[src/rtl/dff_reg_arbiter.sv]
// Two-master round-robin front end for a shared WIDTH-bit D flip-flop register.
// Each grant runs a fixed IDLE->GRANT->APPLY->DONE sequence; q_bar tracks ~q_out.
module dff_reg_arbiter #(
   parameter int WIDTH = 8
) (
   input  logic             clk,
   input  logic             clr,
   input  logic             req0,
   input  logic [1:0]       op0,
   input  logic [WIDTH-1:0] d0,
   input  logic             req1,
   input  logic [1:0]       op1,
   input  logic [WIDTH-1:0] d1,
   output logic             gnt0,
   output logic             gnt1,
   output logic             done,
   output logic             busy,
   output logic [WIDTH-1:0] q_out,
   output logic [WIDTH-1:0] q_bar
);

   typedef enum logic [1:0] {
      IDLE  = 2'd0,
      GRANT = 2'd1,
      APPLY = 2'd2,
      DONE  = 2'd3
   } state_t;

   localparam logic [1:0] OP_LOAD   = 2'b00;
   localparam logic [1:0] OP_PRESET = 2'b01;
   localparam logic [1:0] OP_CLEAR  = 2'b10;

   state_t           state;
   state_t           state_nx;
   logic             gnt0_nx;
   logic             gnt1_nx;
   logic             done_nx;
   logic             busy_nx;
   logic             ptr;
   logic             ptr_nx;
   logic             pick;
   logic             req_g;
   logic [1:0]       op_r;
   logic [1:0]       op_nx;
   logic [WIDTH-1:0] d_r;
   logic [WIDTH-1:0] d_nx;
   logic [WIDTH-1:0] q_nx;

   assign q_bar = ~q_out;

   always_comb begin
      state_nx = state;
      gnt0_nx  = gnt0;
      gnt1_nx  = gnt1;
      done_nx  = 1'b0;
      busy_nx  = busy;
      ptr_nx   = ptr;
      op_nx    = op_r;
      d_nx     = d_r;
      q_nx     = q_out;
      pick     = 1'b0;
      req_g    = gnt1 ? req1 : req0;
      unique case (state)
         IDLE: begin
            if (req0 || req1) begin
               // pick=1 selects master 1: sole requester, or tie with ptr on 1
               pick     = req1 && (!req0 || ptr);
               gnt0_nx  = !pick;
               gnt1_nx  = pick;
               busy_nx  = 1'b1;
               state_nx = GRANT;
            end
         end
         GRANT: begin
            if (req_g) begin
               op_nx    = gnt1 ? op1 : op0;
               d_nx     = gnt1 ? d1 : d0;
               state_nx = APPLY;
            end else begin
               gnt0_nx  = 1'b0;
               gnt1_nx  = 1'b0;
               busy_nx  = 1'b0;
               state_nx = IDLE;
            end
         end
         APPLY: begin
            unique case (op_r)
               OP_LOAD:   q_nx = d_r;
               OP_PRESET: q_nx = '1;
               OP_CLEAR:  q_nx = '0;
               default:   q_nx = q_out;
            endcase
            done_nx  = 1'b1;
            state_nx = DONE;
         end
         DONE: begin
            gnt0_nx  = 1'b0;
            gnt1_nx  = 1'b0;
            busy_nx  = 1'b0;
            ptr_nx   = gnt0;
            state_nx = IDLE;
         end
         default: state_nx = IDLE;
      endcase
   end

   always_ff @(posedge clk or negedge clr) begin
      if (!clr) begin
         state <= IDLE;
         gnt0  <= 1'b0;
         gnt1  <= 1'b0;
         done  <= 1'b0;
         busy  <= 1'b0;
         ptr   <= 1'b0;
         op_r  <= 2'b00;
         d_r   <= '0;
         q_out <= '0;
      end else begin
         state <= state_nx;
         gnt0  <= gnt0_nx;
         gnt1  <= gnt1_nx;
         done  <= done_nx;
         busy  <= busy_nx;
         ptr   <= ptr_nx;
         op_r  <= op_nx;
         d_r   <= d_nx;
         q_out <= q_nx;
      end
   end

endmodule

[config.mk]
export PLATFORM = ihp-sg13g2
export DESIGN_NAME = dff_reg_arbiter
export DESIGN_NICKNAME = d
export VERILOG_FILES = /design/src/rtl/dff_reg_arbiter.sv
export SDC_FILE = /design/constraint.sdc
export NUM_CORES = 1
export LEC_CHECK = 0
export BUFFER_PORTS_ARGS = -buffer_cell sg13g2_buf_4
export CAP_MARGIN = 40
export CORE_MARGIN = 18
export CORE_UTILIZATION = 50
export CTS_BUF_LIST = sg13g2_buf_4
export CTS_CLUSTER_SIZE = 4
export DETAILED_ROUTE_END_ITERATION = 12
export GPL_TIMING_DRIVEN = 0
export PLACE_DENSITY = 0.81
export REMOVE_ABC_BUFFERS = 1
export SLEW_MARGIN = 10
export SYNTH_ARGS = -nofsm -noshare
export SYNTH_HDL_FRONTEND = slang
export SYNTH_SLANG_ARGS = --single-unit
[constraint.sdc]
create_clock -name clk -period 1 [get_ports clk]
set_input_delay 0.05 -clock clk [delete_from_list [all_inputs] [get_ports clk]]
set_output_delay 0.05 -clock clk [all_outputs]
set_load 0.02 [all_outputs]
==> results.txt <==
global routing's busiest layer = Metal2
WHS = 146 ps
clk slew on worst S/H paths = 50 ps
number of global-route vias before repair = 942
die area = 10200 um2
Primary FF master, synth = dfrbpq_1
Data arrival, critical path = 1080 ps
GRT overflow = 0
crit-path max cell delay = 200 ps
Fmax = 1000 MHz
Synth area leaders = dfrbpq_1 58%, mux2_1 18%, a22oi_1 5.7%, nand2b_1 5.2%, inv_1 2.9%
H-Tree Depth = 2
worst-path cell chain = buf_8, mux2_2, nand3_1, buf_2, mux2_1
critical path peak fanout = 4
GR Util Metal2 = 16.9%
GPL Wtd Cong = 0.479
launch point of the worst path = gnt1
Total Wirelength = 4250 um
pre-CTS setup slack = -357 ps
Vias = 886
CTS hold repair buffers = 0
Hold Crit Class = in2reg
die width = 101 um
Overall Global Routing Usage = 6.06%
Worst-Margin Slew = 244 ps
flops & latches, synth = 25
Fin Setup TNS = 0 ps
Max Slew Vio Count = 0
Tmin final = 1000 ps
cts bufs inserted = 5
TritonRoute pass-1 iters = 4
Cells after Synth = 101
top-count cell post-synth = dfrbpq_1
R2R Path End = d_r[4]
CP Class = reg2reg
diode count = 0
placed cell count = 150
Die Y = 101 um
Slowest-stage cell, CP = dfrbpq_2
RSZ-0062 raised after global routing = yes
Final WS setup = 0.367 ps
unique cell type count in the Yosys netlist = 19
FF-to-FF Start = gnt1
YS warnings = 1
synthesized area per cell = 20.8 um2
CTS tree = built
initial antenna violation count = 0
Power Dens Cells = 1510 nW/um2
drt drc = 0
CP Capture Point = d_r[4]
worst-case clock buffer depth = 2
Mapped Area = 2100 um2
fraction of layout cells with a size suffix above 1 = 33.9%
clock latency on the worst-skew pair = 190 ps
num rows = 16
Setup Viol. Count Final = 0
Final ANT Viol Nets = 0
# clock sinks = 25
final std cells w/o fill = 165
number of port buffers = 43
Rel. slew slack = 90.3%
Lkg Pwr = 84.6 nW
WL per Instance = 25.7 um
Top-Level Pins = 44
Final nets = 188
WP data required = 1080 ps
first-pass GRT wire length = 6370 um
core area = 3890 um2
most instantiated cells after synthesis = 25 x dfrbpq_1, 21 x mux2_1, 12 x nand2b_1
Area growth syn-to-layout = 39.9%
CTS root buf = buf_4
Final Cycle Share = 100%
dpl hpwl = 3390 um
vias per cell = 5.37
Initial Utilization = 53.9%
critical path capture point type = flop
Seq/Total Area, Yosys = 58.4%
clock skew = 4.10 ps
largest net degree at the start of global routing = 9
drt initial violations = 41
max_cap viols = 0
Tapcells = 0
Setup crit start kind = flop
status = finished, final reports clean
top cell type's share of synthesized area = 58.4%
worst r2r path cells = 5
Worst IR Drop VDD = 6.91 mV
worst reg-to-reg setup slack = 0.4 ps
Metal4 usage = 0%
grt Metal3 use = 8.40%
max-fanout violation count = 0
final hold vios = 0
post-synth top area cell = dfrbpq_1
Fill cells = 168
==> layout by cell type (no fill, tap or decap), drive strengths merged <==
cell type	netlist	routed
nand3	1	1
o21ai	2	2
nand2b	13	13
inv	11	14
buf	3	64
nor2	3	3
nor2b	2	2
mux2	22	22
a22oi	11	11
dfrbpq	25	25
a21oi	2	2
or2	1	1
nand4	1	1
nand2	4	4
==> cells by family after synthesis <==
logic type | synth area share [%]
buffers and inverters | 4.33
AO/OA/AOI/OAI | 7.42
multiplexers | 19.1
flip-flops | 58.4
AND/OR/NAND/NOR | 10.7
==> how the worst min path moves through the flow <==
stage / from / end / slack [ps] / cells past startpoint
after floorplan: clr / busy / 150 / 0
after global placement: d_r[6] / q_out[6] / 280 / 2
after detailed placement: d_r[2] / q_out[2] / 290 / 2
after CTS: req1 / gnt1 / 140 / 4
after global routing: d1[7] / d_r[7] / 140 / 3
final: req1 / gnt1 / 150 / 4
==> routing by layer <==
metal,share of wire (%),wire length [um]
Metal5,0,0
Metal4,0.38,16
Metal2,60,2530
Metal3,40,1700
==> metrics by stage <==
step	area (um2)	util, %	total power [mW]
after floorplan	2070	-	3.16
after global placement	2690	69.2	3.84
after detailed placement	2760	70.8	3.93
after CTS	2890	74.2	4.40
after global routing	2930	75.4	4.64
final	2930	75.4	4.43
==> sequential cells by signal (all words and copies together) (netlist names) <==
register  count
d_r           8
q_out         8
op_r          2
state         2
busy          1
done          1
gnt0          1
gnt1          1
ptr           1
==> critical path, delay by kind of cell, from the launching register on <==
family,cells,cell delay (ps)
multiplexers,2,290
buffers and inverters,2,230
flip-flops,1,200
AND/OR/NAND/NOR,1,180
==> layout make-up <==
class / count / area [um2] / area share, %
repair buffers: 59 / 777 / 26.5
multi-input cells: 62 / 782 / 26.7
clock inverters: 3 / 16.3 / 0.557
inverters: 11 / 59.9 / 2.04
clock buffers: 5 / 72.6 / 2.47
flip-flops and latches: 25 / 1230 / 41.8
==> repair_timing <==
item | 4_1_cts | 5_1_grt
pin swaps | 1 | 1
resized for setup | 7 | 2
endpoints found under the setup margin | 11 | 10
setup buffers | 1 | 6
==> where the power goes <==
group          internal (mW)  switching [mW]
clock                  0.194           0.211
combinational           1.02           0.790
sequential              2.03           0.186
Power figures use the tool's default switching activity.
